$ cat config.mk
export PLATFORM = ihp-sg13g2
export DESIGN_NAME = rgb2gray_stream
export DESIGN_NICKNAME = d
export VERILOG_FILES = /design/src/rtl/rgb2gray_pkg.sv /design/src/rtl/rgb2gray_stream_pix_fifo.sv /design/src/rtl/rgb2gray_stream.sv
export SDC_FILE = /design/constraint.sdc
export NUM_CORES = 1
export LEC_CHECK = 0
export ABC_AREA = 1
export BUFFER_PORTS_ARGS = -buffer_cell sg13g2_buf_2
export CORE_UTILIZATION = 60
export CTS_CLUSTER_SIZE = 4
export DETAILED_ROUTE_END_ITERATION = 8
export GPL_ROUTABILITY_DRIVEN = 1
export PLACE_DENSITY = 0.8
export SLEW_MARGIN = 40
export SYNTH_ARGS = -nofsm -noshare
export SYNTH_HDL_FRONTEND = slang
export SYNTH_HIERARCHICAL = 1
export SYNTH_SLANG_ARGS = --single-unit
$ cat constraint.sdc
create_clock -name clk -period 4.25 [get_ports clk]
set_clock_uncertainty 0.1 [all_clocks]
set_input_delay 0.85 -clock clk [delete_from_list [all_inputs] [get_ports clk]]
set_output_delay 0.85 -clock clk [all_outputs]
set_load 0.02 [all_outputs]
$ cat src/rtl/rgb2gray_pkg.sv
`default_nettype none
// ============================================================================
// Module      : rgb2gray_pkg
// Description : Shared constants and types for the RGB-to-luma streaming
//               stage: frame geometry, luma weights, rounding constant,
//               FIFO sizing and the control FSM state encoding.
// Revision    : 1.0 - initial release
// ============================================================================
package rgb2gray_pkg;

   // Frame geometry; plane address is {row, col}, so IMG_W*IMG_H = 2**ADDR_W
   localparam int IMG_W   = 128;
   localparam int IMG_H   = 128;
   localparam int ADDR_W  = 14;
   localparam int NUM_PIX = IMG_W * IMG_H;

   // Pixel/luma sample width and FIFO entry width ({last, Y})
   localparam int PIX_W   = 8;
   localparam int ENTRY_W = PIX_W + 1;

   // Output buffering
   localparam int FIFO_DEPTH = 4;

   // Q0.8 luma weights; they sum to 256 so full-scale grey maps to 255
   localparam int COEF_R     = 77;
   localparam int COEF_G     = 150;
   localparam int COEF_B     = 29;
   localparam int LUMA_ROUND = 128;

   typedef enum logic [1:0] {
      ST_IDLE  = 2'd0,
      ST_RUN   = 2'd1,
      ST_DRAIN = 2'd2,
      ST_DONE  = 2'd3
   } state_e;

endpackage
`default_nettype wire

$ cat src/rtl/rgb2gray_stream_pix_fifo.sv
`default_nettype none
// ============================================================================
// Module      : pix_fifo
// Description : Small synchronous FIFO holding {last, Y} entries between the
//               luma pipeline and the output handshake. Head entry is visible
//               combinationally on o_head (first-word fall-through).
// Ports       : clk, rst         - clock, asynchronous active-high reset
//               i_push/i_push_data - write strobe and entry
//               i_pop              - remove head entry
//               o_head             - current head entry
//               o_count            - number of stored entries (0..DEPTH)
//               o_full/o_empty     - occupancy flags
// Revision    : 1.0 - initial release
// ============================================================================
module pix_fifo #(
   parameter int DEPTH = 4,
   parameter int WIDTH = 9
) (
   input  logic                     clk,
   input  logic                     rst,
   input  logic                     i_push,
   input  logic [WIDTH-1:0]         i_push_data,
   input  logic                     i_pop,
   output logic [WIDTH-1:0]         o_head,
   output logic [$clog2(DEPTH):0]   o_count,
   output logic                     o_full,
   output logic                     o_empty
);

   localparam int PTR_W = $clog2(DEPTH);

   logic [WIDTH-1:0] mem_q [DEPTH];
   logic [PTR_W-1:0] wr_ptr_q, wr_ptr_d;
   logic [PTR_W-1:0] rd_ptr_q, rd_ptr_d;
   logic [PTR_W:0]   count_q, count_d;

   always_comb begin
      wr_ptr_d = wr_ptr_q;
      rd_ptr_d = rd_ptr_q;
      count_d  = count_q;
      // Power-of-two depth: pointers wrap naturally
      if (i_push) begin
         wr_ptr_d = wr_ptr_q + PTR_W'(1);
      end
      if (i_pop) begin
         rd_ptr_d = rd_ptr_q + PTR_W'(1);
      end
      // Simultaneous push and pop leaves the occupancy unchanged
      case ({i_push, i_pop})
         2'b10:   count_d = count_q + (PTR_W+1)'(1);
         2'b01:   count_d = count_q - (PTR_W+1)'(1);
         default: count_d = count_q;
      endcase
   end

   always_ff @(posedge clk or posedge rst) begin
      if (rst) begin
         wr_ptr_q <= '0;
         rd_ptr_q <= '0;
         count_q  <= '0;
      end else begin
         wr_ptr_q <= wr_ptr_d;
         rd_ptr_q <= rd_ptr_d;
         count_q  <= count_d;
      end
   end

   // Storage carries no reset; stale contents are never observed because
   // the consumer qualifies the head with o_empty.
   always_ff @(posedge clk) begin
      if (i_push) begin
         mem_q[wr_ptr_q] <= i_push_data;
      end
   end

   assign o_head  = mem_q[rd_ptr_q];
   assign o_count = count_q;
   assign o_full  = (count_q == (PTR_W+1)'(DEPTH));
   assign o_empty = (count_q == '0);

   a_no_underflow: assert property (@(posedge clk) disable iff (rst) !(i_pop && o_empty));

endmodule
`default_nettype wire

$ cat src/rtl/rgb2gray_stream.sv
`default_nettype none
// ============================================================================
// Module      : rgb2gray_stream
// Description : Scans three filled R/G/B planes in raster order once start
//               is seen, converts every pixel to 8-bit luma through a
//               two-stage pipeline and streams the result over valid/ready.
//               Read issue is credit-gated so the output FIFO can never
//               overflow under backpressure.
// Ports       : clk, reset            - clock, asynchronous active-high reset
//               start                 - level, frame may begin (from demosaic)
//               rd_addr               - shared plane read address {row, col}
//               rdata_r/g/b           - plane data for rd_addr, same cycle
//               out_valid/ready/data  - luma output stream
//               out_last              - marks the final pixel of the frame
//               busy                  - high while RUN or DRAIN
//               done                  - sticky frame-complete flag
// Revision    : 1.0 - initial release
// ============================================================================
module rgb2gray_stream #(
   parameter int IMG_W      = rgb2gray_pkg::IMG_W,
   parameter int IMG_H      = rgb2gray_pkg::IMG_H,
   parameter int ADDR_W     = rgb2gray_pkg::ADDR_W,
   parameter int FIFO_DEPTH = rgb2gray_pkg::FIFO_DEPTH,
   parameter int COEF_R     = rgb2gray_pkg::COEF_R,
   parameter int COEF_G     = rgb2gray_pkg::COEF_G,
   parameter int COEF_B     = rgb2gray_pkg::COEF_B
) (
   input  logic                             clk,
   input  logic                             reset,
   input  logic                             start,
   output logic [ADDR_W-1:0]                rd_addr,
   input  logic [rgb2gray_pkg::PIX_W-1:0]   rdata_r,
   input  logic [rgb2gray_pkg::PIX_W-1:0]   rdata_g,
   input  logic [rgb2gray_pkg::PIX_W-1:0]   rdata_b,
   output logic                             out_valid,
   input  logic                             out_ready,
   output logic [rgb2gray_pkg::PIX_W-1:0]   out_data,
   output logic                             out_last,
   output logic                             busy,
   output logic                             done
);

   import rgb2gray_pkg::*;

   localparam int                CNT_W     = $clog2(FIFO_DEPTH) + 1;
   localparam logic [ADDR_W-1:0] LAST_ADDR = ADDR_W'(IMG_W * IMG_H - 1);
   localparam logic [CNT_W:0]    DEPTH_V   = (CNT_W+1)'(FIFO_DEPTH);

   // ------------------------------------------------------------------
   // State
   // ------------------------------------------------------------------
   state_e              state_q, state_d;
   logic [ADDR_W-1:0]   rd_addr_q, rd_addr_d;

   // S1: registered products plus valid/last tags
   logic                s1_valid_q, s1_valid_d;
   logic                s1_last_q, s1_last_d;
   logic [15:0]         p_r_q, p_r_d;
   logic [15:0]         p_g_q, p_g_d;
   logic [15:0]         p_b_q, p_b_d;

   // ------------------------------------------------------------------
   // Combinational nets
   // ------------------------------------------------------------------
   logic                issue;
   logic                at_last;
   logic                credit;
   logic [CNT_W:0]      occupancy;
   logic [15:0]         sum;
   logic [PIX_W-1:0]    luma;
   logic                sum_frac_unused;

   logic                fifo_push;
   logic [ENTRY_W-1:0]  fifo_push_data;
   logic                fifo_pop;
   logic [ENTRY_W-1:0]  fifo_head;
   logic [CNT_W-1:0]    fifo_count;
   logic                fifo_full;
   logic                fifo_empty;

   // ------------------------------------------------------------------
   // Credit: FIFO entries plus the item sitting in S1 (which is the entry
   // being written this cycle) must leave room for one more read. Any pixel
   // issued now lands in the FIFO two edges later, by which time at most
   // this many entries can be outstanding.
   // ------------------------------------------------------------------
   assign occupancy = {1'b0, fifo_count} + {{CNT_W{1'b0}}, s1_valid_q};
   assign credit    = (occupancy < DEPTH_V);
   assign at_last   = (rd_addr_q == LAST_ADDR);

   // ------------------------------------------------------------------
   // FSM and issue control
   // ------------------------------------------------------------------
   always_comb begin
      state_d    = state_q;
      rd_addr_d  = rd_addr_q;
      issue      = 1'b0;
      s1_valid_d = 1'b0;
      s1_last_d  = 1'b0;
      p_r_d      = p_r_q;
      p_g_d      = p_g_q;
      p_b_d      = p_b_q;

      case (state_q)
         ST_IDLE: begin
            if (start) begin
               state_d = ST_RUN;
            end
         end
         ST_RUN: begin
            if (credit) begin
               issue = 1'b1;
               // Counter holds at the final address instead of wrapping
               if (at_last) begin
                  state_d = ST_DRAIN;
               end else begin
                  rd_addr_d = rd_addr_q + ADDR_W'(1);
               end
            end
         end
         ST_DRAIN: begin
            if (fifo_pop && fifo_head[PIX_W]) begin
               state_d = ST_DONE;
            end
         end
         ST_DONE: begin
            state_d = ST_DONE;
         end
         default: begin
            state_d = ST_IDLE;
         end
      endcase

      if (issue) begin
         s1_valid_d = 1'b1;
         s1_last_d  = at_last;
         p_r_d      = 16'(rdata_r) * 16'(COEF_R);
         p_g_d      = 16'(rdata_g) * 16'(COEF_G);
         p_b_d      = 16'(rdata_b) * 16'(COEF_B);
      end
   end

   always_ff @(posedge clk or posedge reset) begin
      if (reset) begin
         state_q    <= ST_IDLE;
         rd_addr_q  <= '0;
         s1_valid_q <= 1'b0;
         s1_last_q  <= 1'b0;
         p_r_q      <= '0;
         p_g_q      <= '0;
         p_b_q      <= '0;
      end else begin
         state_q    <= state_d;
         rd_addr_q  <= rd_addr_d;
         s1_valid_q <= s1_valid_d;
         s1_last_q  <= s1_last_d;
         p_r_q      <= p_r_d;
         p_g_q      <= p_g_d;
         p_b_q      <= p_b_d;
      end
   end

   // ------------------------------------------------------------------
   // S2: weighted sum with round-half-up, then drop the fraction.
   // Weights sum to 256, so the worst case is 255*256 + 128 = 65408.
   // ------------------------------------------------------------------
   assign sum             = p_r_q + p_g_q + p_b_q + 16'(LUMA_ROUND);
   assign luma            = sum[15:8];
   assign sum_frac_unused = |sum[7:0];

   assign fifo_push      = s1_valid_q;
   assign fifo_push_data = {s1_last_q, luma};
   assign fifo_pop       = out_valid & out_ready;

   pix_fifo #(
      .DEPTH (FIFO_DEPTH),
      .WIDTH (ENTRY_W)
   ) u_pix_fifo (
      .clk         (clk),
      .rst         (reset),
      .i_push      (fifo_push),
      .i_push_data (fifo_push_data),
      .i_pop       (fifo_pop),
      .o_head      (fifo_head),
      .o_count     (fifo_count),
      .o_full      (fifo_full),
      .o_empty     (fifo_empty)
   );

   // ------------------------------------------------------------------
   // Outputs: head of FIFO, forced to zero while empty so that reset and
   // idle both present a clean all-zero stream interface.
   // ------------------------------------------------------------------
   assign out_valid = ~fifo_empty;
   assign out_data  = fifo_empty ? '0 : fifo_head[PIX_W-1:0];
   assign out_last  = ~fifo_empty & fifo_head[PIX_W];
   assign rd_addr   = rd_addr_q;
   assign busy      = (state_q == ST_RUN) || (state_q == ST_DRAIN);
   assign done      = (state_q == ST_DONE);

   a_no_overflow: assert property (@(posedge clk) disable iff (reset) !(fifo_push && fifo_full && !fifo_pop));

endmodule
`default_nettype wire

## After elaboration in Yosys (flattened, before gate mapping)

Memories as Yosys holds them, arrays and structs flattened.
Index checks and enable logic that the tools add are counted.

- Bits in registers: 68
- Bits in writable memories: 36
- Bits of input ports: 28
- Output and inout port bits: 26
- Word-level logic and storage cells: 58
- Memories: 1

Memory list:

| memory | words | width | rd ports | clocked after memory_dff | wr ports | RTL line | text |
|---|---|---|---|---|---|---|---|
| u_pix_fifo.mem_q | 4 | 9 | 1 | 0 | 1 | rgb2gray_stream_pix_fifo.sv:32 | `logic [WIDTH-1:0] mem_q [DEPTH];` |

- $add $sub $neg: 9
- Multipliers: 3
- Order comparisons: 1
- Equality and inequality tests: 10
- Mux-type cells: 13
- Bitwise logic cells: 4
- Reductions and logical operators: 7

Operator list:

| kind | number |
|---|---|
| multiplier 8 x 7 -> 15 bit, second input constant | 2 |
| adder 15 x 16 -> 16 bit | 1 |
| adder 16 x 13 -> 16 bit | 1 |
| adder 16 x 8 -> 16 bit, second input constant | 1 |
| adder 14 x 1 -> 14 bit, second input constant | 1 |
| == test 14 bit, second input constant | 1 |
| multiplier 8 x 5 -> 13 bit, second input constant | 1 |
| 2-to-1 mux 2 bit | 4 |
| 2-to-1 mux 8 bit | 1 |
| inequality test 2 bit, second input constant | 4 |
| one-hot mux 2 bit (4 select lines) | 1 |
| == test 2 bit, second input constant | 3 |
| 2-to-1 mux 1 bit | 6 |
| one-hot mux 3 bit (2 select lines) | 1 |
| adder 2 x 1 -> 2 bit, second input constant | 2 |
| adder 3 x 1 -> 4 bit | 1 |
| == test 2 x 1 -> 1 bit, second input constant | 2 |
| < comparator 4 x 3 -> 1 bit, second input constant | 1 |
| AND reduction 4 bit | 1 |
| adder 3 x 1 -> 3 bit, second input constant | 1 |
| zero test 3 bit | 1 |
| AND reduction 3 bit | 1 |
| subtractor 3 x 1 -> 3 bit, second input constant | 1 |
| AND 1 bit | 2 |
| other kinds (5) | 6 |

## Depth between registers and ports, before layout

Gate-level depths: netlist of run 1.

- Word-level depth: 6
- Mapped depth: 27
- Depth with buffers taken out: 27

## By module

The synthesis of run 1 kept the hierarchy.

Modules (own cells, without submodules):

| module | times used | cells an instance | area an instance (um^2) | sequential area each (um^2) |
|---|---|---|---|---|
| rgb2gray_stream | 1 | 899 | 10,822.6 | 2,988.3 |
| pix_fifo | 1 | 216 | 3,599.4 | 2,106.5 |

## Worst setup path after synthesis of run 1

Ideal clock, no wire load.

- Path type: input port to flip-flop
- From: in rdata_b[4] in the netlist's numbering
- To: reg p_b_q[11]
- Library setup time: 0.126 ns
- Arrival: 2.185 ns
- Data required time: 4.024 ns
- Path slack: 1.839 ns
- Stages on the path: 17
- Path buffers: 1
- Cell sequence: buf_8 > nand2_1 > nand3_1 > nand2_1 > xor2_1 > xnor2_1 > xnor2_1 > or2_2 > and2_2 > nand2_2 > nand2_2 > nand3_1 > nand2_2 > nand2_2 > nand2_2 > xnor2_1 > a21oi_1

- Cells in the longest elaborated chain, start to end: 1

RTL lines:

| element | RTL line | text |
|---|---|---|
| start: declaration | rgb2gray_stream.sv:34 | `input logic [rgb2gray_pkg::PIX_W-1:0] rdata_b,` |
| multiplier 8 x 5 -> 13 bit | rgb2gray_stream.sv:139 | `p_b_d = 16'(rdata_b) * 16'(COEF_B);` |
| end signal: assignment | rgb2gray_stream.sv:159 | `p_b_q <= p_b_d;` |
| end: declaration | rgb2gray_stream.sv:60 | `logic [15:0] p_b_q, p_b_d;` |

No other way between the ends.
A chain may end at the register's enable or synchronous reset.

## Worst setup path after layout of run 1

- From: in rdata_g[6] in the netlist's numbering
- To: reg p_g_q[12]

- Cells in the longest elaborated chain, start to end: 1

RTL lines:

| element | RTL line | text |
|---|---|---|
| start: declaration | rgb2gray_stream.sv:33 | `input logic [rgb2gray_pkg::PIX_W-1:0] rdata_g,` |
| multiplier 8 x 7 -> 15 bit | rgb2gray_stream.sv:138 | `p_g_d = 16'(rdata_g) * 16'(COEF_G);` |
| end signal: assignment | rgb2gray_stream.sv:158 | `p_g_q <= p_g_d;` |
| end: declaration | rgb2gray_stream.sv:59 | `logic [15:0] p_g_q, p_g_d;` |

No other way between the ends.

==> results of run 1 <==
[cell type report]
class,count,area share
Clock inverter,8,0.00278
Multi-Input combinational cell,846,0.511
Timing Repair Buffer,95,0.0502
Tie cell,36,0.0167
Clock buffer,17,0.0479
Inverter,125,0.0460
Sequential cell,104,0.325
[registers in the layout (all words and copies together), names as in the netlist, 2 cells and up]
register	count
p_b_q	13
p_g_q	15
p_r_q	15
rd_addr	14
state_q	2
u_pix_fifo/mem_q	36
u_pix_fifo/o_count	3
u_pix_fifo/rd_ptr_q	2
u_pix_fifo/wr_ptr_q	2
[where the power goes]
group | internal (mW) | switching [mW] | total [mW]
registers | 1.92 | 0.195 | 2.11
clock network | 0.569 | 0.277 | 0.846
logic | 1.02 | 1.58 | 2.60
total | 3.51 | 2.05 | 5.56
[worst paths after layout]
check	startpoint	depth (start not counted)	end
min reg2reg	u_pix_fifo/mem_q[2][7]$_DFFE_PP_	2	u_pix_fifo/mem_q[2][7]$_DFFE_PP_
min in group asynchronous	reset	2	fifo_push$_DFF_PP0_
min	u_pix_fifo/mem_q[2][7]$_DFFE_PP_	2	u_pix_fifo/mem_q[2][7]$_DFFE_PP_
max reg2reg	p_g_q[6]$_DFFE_PP0P_	22	u_pix_fifo/mem_q[1][7]$_DFFE_PP_
max	rdata_g[6]	16	p_g_q[12]$_DFFE_PP0P_
max in group asynchronous	reset	6	rd_addr[2]$_DFFE_PP0P_
[cells in the final DEF, fill, tap and decap left out, types with 3 or more instances in the layout]
cell type  instances
nand2_1          224
inv_1            121
nor2_1           106
dfrbpq_1         104
a21oi_1           89
xnor2_1           83
o21ai_1           79
xor2_1            55
buf_2             53
nand3_1           45
buf_1             42
nor2b_1           36
nand2b_1          36
tiehi             36
nand2_2           30
a22oi_1           16
buf_16            16
inv_2              9
nor2_2             7
nor3_1             7
and2_1             6
nor2b_2            5
or2_1              5
a21o_1             4
a21oi_2            3
[layer usage]
metal	track usage	up-vias
Metal1	-	3776
Metal2	0.217	2889
Metal3	0.131	117
Metal4	0	0
Metal5	0	-
[critical path: stages]
cell and delay [ns]:
buf_2 0.06, buf_1 0.16, nand2b_1 0.12, nand3_1 0.09
nand2_1 0.08, xor2_1 0.14, xnor2_1 0.16, xnor2_1 0.12
nand2b_1 0.08, nor2b_2 0.13, nand2b_1 0.08, o21ai_1 0.09
nand3_1 0.08, nand2_1 0.05, xor2_1 0.10, a21oi_1 0.07
==> results.md, run 1 <==
* Status: complete, but fails checks
* Failing checks: max-fanout violations
* Fmax at 416 MHz
* Clk slew on worst S/H paths at 0.03 ns
* DR top layer: Metal4
* Resized cells post-CTS at 0
* Chip Height at 190 um
* H-Tree Depth at 4
* Worst Hold Class: flop to flop
* Max-fanout violation count at 1
* Final Max Slew Viols at 0
* RSZ-0062 raised after global routing: no
* Initial DRT Pass Iterations at 4
* CTS Buf Count at 17
* Antenna diode count at 0
* First-pass GRT wire length at 37.4 mm
* # fillers at 1231
* Routed Metal2 length at 11.9 mm
* Number of global-route vias before repair at 6749
* Leak at 561 nW
* Initial core utilization at 0.617
* Initial antenna violation count at 0
* Post-CTS setup buffers at 0
* Setup crit end kind: flop
* Area Overhead vs Synth at 8.64%
* Post-route ant nets at 0
* Worst Path Max Fanout at 8
* N_taps at 0
* Post-Route Utilization at 0.670
* Root Buffer: buf_8
* Tmin final at 2.40 ns
* WL final at 22.1 mm
* Grt ovf at 0
* Layout cell share with drive strength beyond 1 at 0.106
* Rows at 40
* Routed wire length per instance at 18.0 um
* Gr usage total at 0.0846
* Setup WS pre-CTS at 1.57 ns
* # IOs at 54
* Crit Path Class: input pin to flop
* R2R setup slack at 2.20 ns
* Design area at 15700 um2
* Via density per instance at 5.51
* Power per Cell Area at 355 nW/um2
* Max VDD drop at 24.6 mV
* CP Launch Type: input pin
* WL Metal4 at 698 um
* Largest net degree at the start of global routing at 17
* Final Net Count at 1253
* Hold_buf cts at 0
* Setup TNS at 0 ns
* Clk buf depth at 2
* Crit path required time at 4.32 ns
* Dpl hpwl at 17.8 mm
* Synth Cell Area at 14400 um2
* Slew @ Worst Pin at 0.452 ns
* Area of the multi-input gates at 8000 um2
* Post-Syn Area per Cell at 12.9 um2
* Port-buffer cells at 53
* Via count at 6782
* Placed Cells at 1206
* Max Cap Viol at 0
* CTS tree: built
* Number of hold violations in the final report at 0
* Starting DRT DRC Count at 399
* Residual DRC count at 0
* Synth Warn # at 4
* Finished Layout Cells at 1231
* CTS sink cnt at 104
* Worst hold slack at 0.189 ns
* Post-Synthesis Cells at 1114
* Final Wtd Congestion at 0.494
* Slew HR at 0.820
* Die Wd at 190 um
* Die area at 36100 um2
* Worst Setup Slack, final at 1.85 ns
* Arr. time, crit path at 2.48 ns
* DP Area at 14900 um2
* Register area at 5090 um2
* Final Total Pwr at 5.56 mW
* Core Box Area at 23400 um2
* Routed length on Metal3 at 9.49 mm
* Post-route clock period utilization at 0.566
* Clock latency on the worst-skew pair at 0.30 ns
* Setup-failing EPs final at 0
Power figures use the tool's default switching activity.
==> inputs of run 2 (changes only) <==
--- a/config.mk
+++ b/config.mk
@@ -7,11 +7,11 @@
 export LEC_CHECK = 0
 export ABC_AREA = 1
 export BUFFER_PORTS_ARGS = -buffer_cell sg13g2_buf_2
-export CORE_UTILIZATION = 60
+export CORE_UTILIZATION = 56
 export CTS_CLUSTER_SIZE = 4
 export DETAILED_ROUTE_END_ITERATION = 8
 export GPL_ROUTABILITY_DRIVEN = 1
-export PLACE_DENSITY = 0.8
+export PLACE_DENSITY = 0.79
 export SLEW_MARGIN = 40
 export SYNTH_ARGS = -nofsm -noshare
 export SYNTH_HDL_FRONTEND = slang
==> constraint.sdc (replaced) <==
create_clock -name clk -period 2 [get_ports clk]
set_clock_uncertainty 0.1 [all_clocks]
set_input_delay 0.4 -clock clk [delete_from_list [all_inputs] [get_ports clk]]
set_output_delay 0.4 -clock clk [all_outputs]
set_load 0.02 [all_outputs]
==> run 2 against run 1 <==
  * The run still ends with max-fanout violations unresolved
  * Register-to-register slack got worse by 2.2 ns
  * Non-clock buffer count grew 161
  * Routed wire length rose by 8.3%
  * Final cell count rose by 13%
==> results.md, run 2 (synthesis gave the netlist of run 1 again) <==
* Initial antenna violation count at 0
* Root Buffer: buf_8
* Layout cell share with drive strength beyond 1 at 0.129
* Max Cap Viol at 0
* R2R depth at 21
* Hold_buf cts at 0
* Antenna diode count at 0
* Slew @ Worst Pin at 0.328 ns
* Worst Setup Slack, final at 0.0138 ns
* Setup-failing EPs final at 0
* Arr. time, crit path at 2.06 ns
* Die Wd at 195 um
* WL final at 24.0 mm
* CTS sink cnt at 104
* Highest-count cells in the layout ignoring fill and taps: 206 x nand2_1, 195 x buf_1, 117 x inv_1
* Core Box Area at 25400 um2
* Setup TNS at 0 ns
* # IOs at 54
* Initial core utilization at 0.568
* Fmax at 503 MHz
* Tmin final at 1.99 ns
* Initial DRT Pass Iterations at 4
* Port-buffer cells at 53
* Final Net Count at 1414
* Post-route ant nets at 0
* Power per Cell Area at 746 nW/um2
* Clk slew on worst S/H paths at 0.03 ns
* Clock latency on the worst-skew pair at 0.31 ns
* CTS Buf Count at 17
* Area Overhead vs Synth at 18.2%
* Grt ovf at 0
* Largest reg by FF count: u_pix_fifo/mem_q
* Residual DRC count at 0
* Die area at 38200 um2
* Post-route clock period utilization at 0.993
* Setup WS pre-CTS at -0.148 ns
* Gr usage total at 0.0832
* Via count at 7295
* Dpl hpwl at 19.4 mm
* CTS tree: built
* RSZ-0062 raised after global routing: yes
* Final Wtd Congestion at 0.526
* CP Launch Type: flop
* Worst Hold Class: flop to flop
* First-pass GRT wire length at 39.4 mm
* Top flop regs: u_pix_fifo/mem_q (36), p_g_q (15), p_r_q (15)
* Worst Path Max Fanout at 4
* Setup crit end kind: flop
* Routed wire length per instance at 17.2 um
* Final Max Slew Viols at 0
* Starting DRT DRC Count at 328
* Number of hold violations in the final report at 0
* Slew HR at 0.869
* Commonest non-fill, non-tap cell in the layout: nand2_1
* N_taps at 0
* Clk buf depth at 2
* Worst hold stages at 2
* Number of global-route vias before repair at 7127
* H-Tree Depth at 4
* Chip Height at 195 um
* Flip-flop count of the largest register after layout at 36
* Leak at 607 nW
* Via density per instance at 5.24
* Rows at 42
* Largest net degree at the start of global routing at 17
* Max VDD drop at 29.4 mV
* Crit path required time at 2.07 ns
* Max-fanout violation count at 1
* Crit Path Class: flop to flop
* Status: complete, but fails checks
* Failing checks: max-fanout violations
[run 2: changes by cell type in the layout (fill, tap and decap cells not counted), sizes merged]
cell  change
buf     +161
[run 2: critical path, cell delays in order (launching register included)]
cell      delay (ns)
dfrbpq_2        0.19
xor2_1          0.14
and2_1          0.13
a21oi_2         0.05
nor2_2          0.10
inv_2           0.04
nand3_1         0.04
nand2_1         0.06
nor2_2          0.08
nand3_1         0.14
nand2_2         0.06
nand2_2         0.05
nand2_2         0.04
nand2_2         0.04
nand2_2         0.05
nand2_2         0.07
nand2b_1        0.07
nand3_1         0.07
nand2_1         0.05
xnor2_1         0.10
inv_2           0.07
o21ai_1         0.09
[run 2: worst paths after layout]
kind | startpoint | endpoint | slack (ns)
worst min register to register | u_pix_fifo/mem_q[2][6]$_DFFE_PP_ | u_pix_fifo/mem_q[2][6]$_DFFE_PP_ | 0.19
min in group asynchronous | reset | p_g_q[7]$_DFFE_PP0P_ | 0.30
worst max-delay path | p_g_q[6]$_DFFE_PP0P_ | u_pix_fifo/mem_q[0][6]$_DFFE_PP_ | 0.01
worst max register to register | p_g_q[6]$_DFFE_PP0P_ | u_pix_fifo/mem_q[0][6]$_DFFE_PP_ | 0.01
max in group asynchronous | reset | p_g_q[3]$_DFFE_PP0P_ | 1.08
worst min-delay path | u_pix_fifo/mem_q[2][6]$_DFFE_PP_ | u_pix_fifo/mem_q[2][6]$_DFFE_PP_ | 0.19
[run 2: cell type report]
class                           count  area [um2]
Clock buffer                       17         749
Tie cell                           36         261
Multi-Input combinational cell    846        8110
Fill cell                        1377        8340
Timing Repair Buffer              256        2030
Inverter                          125         728
Sequential cell                   104        5110
Clock inverter                      8        43.5
[run 2: power breakdown]
group,switching (mW),internal (mW),total [mW]
registers,0.427,4.09,4.52
clock network,0.591,1.21,1.80
logic,3.79,2.60,6.39
[run 2: per-stage QoR]
stage / cells / util / hold WS [ns] / cell area, um2 / power [mW]
floorplan: 1149 / - / 0.167 / 14700 / 8.86
global placement: 1339 / 0.625 / 0.177 / 15900 / 10.1
detailed placement: 1339 / 0.625 / 0.183 / 15900 / 10.3
CTS: 1365 / 0.657 / 0.192 / 16700 / 12.2
global route: 1392 / 0.671 / 0.202 / 17000 / 13.7
finish: 1392 / 0.671 / 0.190 / 17000 / 12.7
[run 2: routing by layer]
| metal | GRT usage | wire length, um | vias to the layer above |
|---|---|---|---|
| Metal5 | 0 | 0 | - |
| Metal2 | 0.222 | 13900 | 3079 |
| Metal1 | - | - | 4096 |
| Metal3 | 0.120 | 9340 | 120 |
| Metal4 | 0.00232 | 747 | 0 |
[run 2: what timing repair did]
item	in CTS	in global routing
setup buffers	1	27
pin swaps	2	31
gates resized for setup	4	40
endpoints found under the setup margin	7	29
==> inputs of run 3 (changes only) <==
--- a/config.mk
+++ b/config.mk
@@ -7,11 +7,11 @@
 export LEC_CHECK = 0
 export ABC_AREA = 1
 export BUFFER_PORTS_ARGS = -buffer_cell sg13g2_buf_2
-export CORE_UTILIZATION = 56
+export CORE_UTILIZATION = 35
 export CTS_CLUSTER_SIZE = 4
 export DETAILED_ROUTE_END_ITERATION = 8
 export GPL_ROUTABILITY_DRIVEN = 1
-export PLACE_DENSITY = 0.79
+export GPL_TIMING_DRIVEN = 0
 export SLEW_MARGIN = 40
 export SYNTH_ARGS = -nofsm -noshare
 export SYNTH_HDL_FRONTEND = slang
==> run 3 against run 2 <==
  * The run still ends with max-fanout violations unresolved
  * Largest cell class unchanged
  * Sequential cell count unchanged
  * Register-to-register slack improved by 0.12 ns
  * Power decreased by 0.18%
  * Sequential share of layout area grew 0.76 points
  * Final cell count shrank 8.1%
  * Sequential power barely moved
  * Combinational power about the same
==> results.md, run 3 (synthesis gave the netlist of run 1 again) <==
* Die Wd at 238 um
* FF-to-FF End: u_pix_fifo/mem_q[2][7]$_DFFE_PP_
* Area Overhead vs Synth at 15.2%
* Layout cell share with drive strength beyond 1 at 0.161
* Crit path max-delay cell type: xnor2_1
* Post-route clock period utilization at 0.964
* Initial DRT Pass Iterations at 5
* Antenna diode count at 0
* Placed Cells at 1220
* Chip Height at 238 um
* # IOs at 54
* Worst path top cell family by delay: simple AND/OR/NAND/NOR gates
* Tmin final at 1.93 ns
* Finished Layout Cells at 1279
* Setup crit end kind: flop
* Highest-count cells in the layout ignoring fill and taps: 197 x nand2_1, 115 x inv_1, 96 x dfrbpq_1
* CTS tree: built
* Arr. time, crit path at 1.99 ns
* Rows at 53
* Worst hold stages at 2
* Max VDD drop at 35.3 mV
* Core Box Area at 40600 um2
* Worst Hold Class: flop to flop
* Clock latency on the worst-skew pair at 0.30 ns
* Worst Path Max Fanout at 3
* Final Wtd Congestion at 0.487
* Grt ovf at 0
* Status: complete, but fails checks
* Fmax at 519 MHz
* Via count at 7004
* H-Tree Depth at 4
* Dpl hpwl at 20.4 mm
* Crit path required time at 2.07 ns
* R2R depth at 22
* Failing checks: max-fanout violations
* Setup-failing EPs final at 0
* Largest reg by FF count: u_pix_fifo/mem_q
* Routed wire length per instance at 20.2 um
* Crit Path Class: input pin to flop
* Root Buffer: buf_8
* Top flop regs: u_pix_fifo/mem_q (36), p_g_q (15), p_r_q (15)
* Worst Hold Endpoint: u_pix_fifo/mem_q[0][4]$_DFFE_PP_
* Worst hold slack at 0.188 ns
* Largest net degree at the start of global routing at 17
* Gr usage total at 0.0591
* Number of hold violations in the final report at 0
* Setup TNS at 0 ns
* CP Launch Type: input pin
* Post-Route Utilization at 0.409
* Hold_buf cts at 0
* R2R setup slack at 0.13 ns
* Initial antenna violation count at 0
* Leak at 1580 nW
* Via density per instance at 5.48
* Final Total Pwr at 12.7 mW
* # fillers at 2605
* Cell breakdown of the critical path: buf_8, buf_16, nand2b_1, nand2_1, nand2_1, nand2_2, xor2_1, xnor2_1, xnor2_1, nand2b_1, nor2b_2, nand2b_1, o21ai_1, nand3_1, nand2_1, xor2_1, a21oi_1
* WL final at 25.9 mm
* Residual DRC count at 0
* Final Max Slew Viols at 0
* Number of global-route vias before repair at 7059
* CTS sink cnt at 104
* Clk slew on worst S/H paths at 0.03 ns
* Clk buf depth at 2
* First-pass GRT wire length at 40.8 mm
* Starting DRT DRC Count at 239
* Flip-flop count of the largest register after layout at 36
* CP Buf/Inv Count at 2
* RSZ-0062 raised after global routing: yes
* Max-fanout violation count at 1
* Max incr delay on CP at 0.16 ns
* Post-route ant nets at 0
* Final Net Count at 1301
* HP Start: u_pix_fifo/mem_q[0][4]$_DFFE_PP_
* RR Startpoint: p_r_q[6]$_DFFE_PP0P_
* CTS Buf Count at 17
* Max Cap Viol at 0
* Power per Cell Area at 764 nW/um2
* Die area at 56600 um2
* Initial core utilization at 0.355
* N_taps at 0
* Slew HR at 0.895
* Commonest non-fill, non-tap cell in the layout: nand2_1
* Port-buffer cells at 35
* Slew @ Worst Pin at 0.263 ns
==> run 3: cell count changes in the layout (fill, tap and decap cells not counted), moves of 5 or more <==
| cell | delta |
|---|---|
| buf_1 | -120 |
| buf_2 | -10 |
| nand2_1 | -9 |
| nand2_2 | +9 |
| nor2_1 | -8 |
| nor2_2 | +8 |
| buf_4 | +6 |
| buf_8 | +6 |
| buf_16 | +5 |
==> run 3: worst reg2reg max path, stage by stage, from the launching register on <==
cell and delay [ns]:
dfrbpq_2 0.20, xor2_1 0.12, and2_1 0.12, a21oi_2 0.04, nor2_2 0.08, inv_2 0.04
nand3_1 0.04, nand2_1 0.07, nor2_2 0.07, nand3_1 0.11, nand2_2 0.06, nand2_2 0.05
nand2_2 0.04, nand2_2 0.05, nand2_2 0.05, nand2_2 0.06, nand2_2 0.04, nand3_1 0.11
nand2_2 0.05, nand3_1 0.07, nand2_1 0.05, inv_2 0.05, o21ai_1 0.09
==> run 3: per-stage QoR <==
step	worst slack (ns)	instance area (um2)
floorplan	0.0394	14700
global placement	-0.292	15000
detailed placement	-0.394	15200
CTS	-0.0168	16100
global route	-0.0759	16600
finish	0.0722	16600
==> run 3: area by class of cell <==
type | count | area, um2 | share of cell area
tie cells | 36 | 261 | 0.0157
clock inverters | 8 | 43.5 | 0.00262
clock buffers | 17 | 749 | 0.0451
flip-flops and latches | 104 | 5110 | 0.308
inverters | 125 | 735 | 0.0442
plain buffers | 38 | 640 | 0.0386
repair buffers | 105 | 885 | 0.0533
multi-input cells | 846 | 8180 | 0.493
==> run 3: per-layer routing <==
metal | global-route usage | up-vias | share of wire | routed length, um
Metal1 | - | 3872 | - | -
Metal4 | 0 | 4 | 0.021 | 531
Metal2 | 0.144 | 3047 | 0.54 | 14000
Metal5 | 0 | - | 0.0015 | 40
Metal3 | 0.0972 | 81 | 0.44 | 11300
==> run 3: what timing repair did <==
item | 4_1_cts | 5_1_grt
endpoints found under the setup margin | 15 | 43
pin swaps | 5 | 42
endpoints found under the hold margin | 0 | 0
setup buffers | 3 | 31
resized for setup | 12 | 59
==> run 3: worst max path at each step <==
stage / startpoint / endpoint / slack [ns] / cells past startpoint
4_1_cts: rdata_g[6] / p_g_q[12]$_DFFE_PP0P_ / -0.02 / 16
6_report: rdata_g[6] / p_g_q[12]$_DFFE_PP0P_ / 0.07 / 17
2_1_floorplan: rdata_b[4] / p_b_q[11]$_DFFE_PP0P_ / 0.04 / 17
3_3_place_gp: reset / p_r_q[14]$_DFFE_PP0P_ / -0.29 / 2
5_1_grt: rdata_g[6] / p_g_q[12]$_DFFE_PP0P_ / -0.08 / 17
3_5_place_dp: rdata_g[6] / p_g_q[12]$_DFFE_PP0P_ / -0.39 / 16
==> run 3: power by group <==
part,total (mW),internal [mW],switching [mW]
Clock,1.83,1.21,0.616
Combinational,6.37,2.53,3.83
Sequential,4.50,4.09,0.407
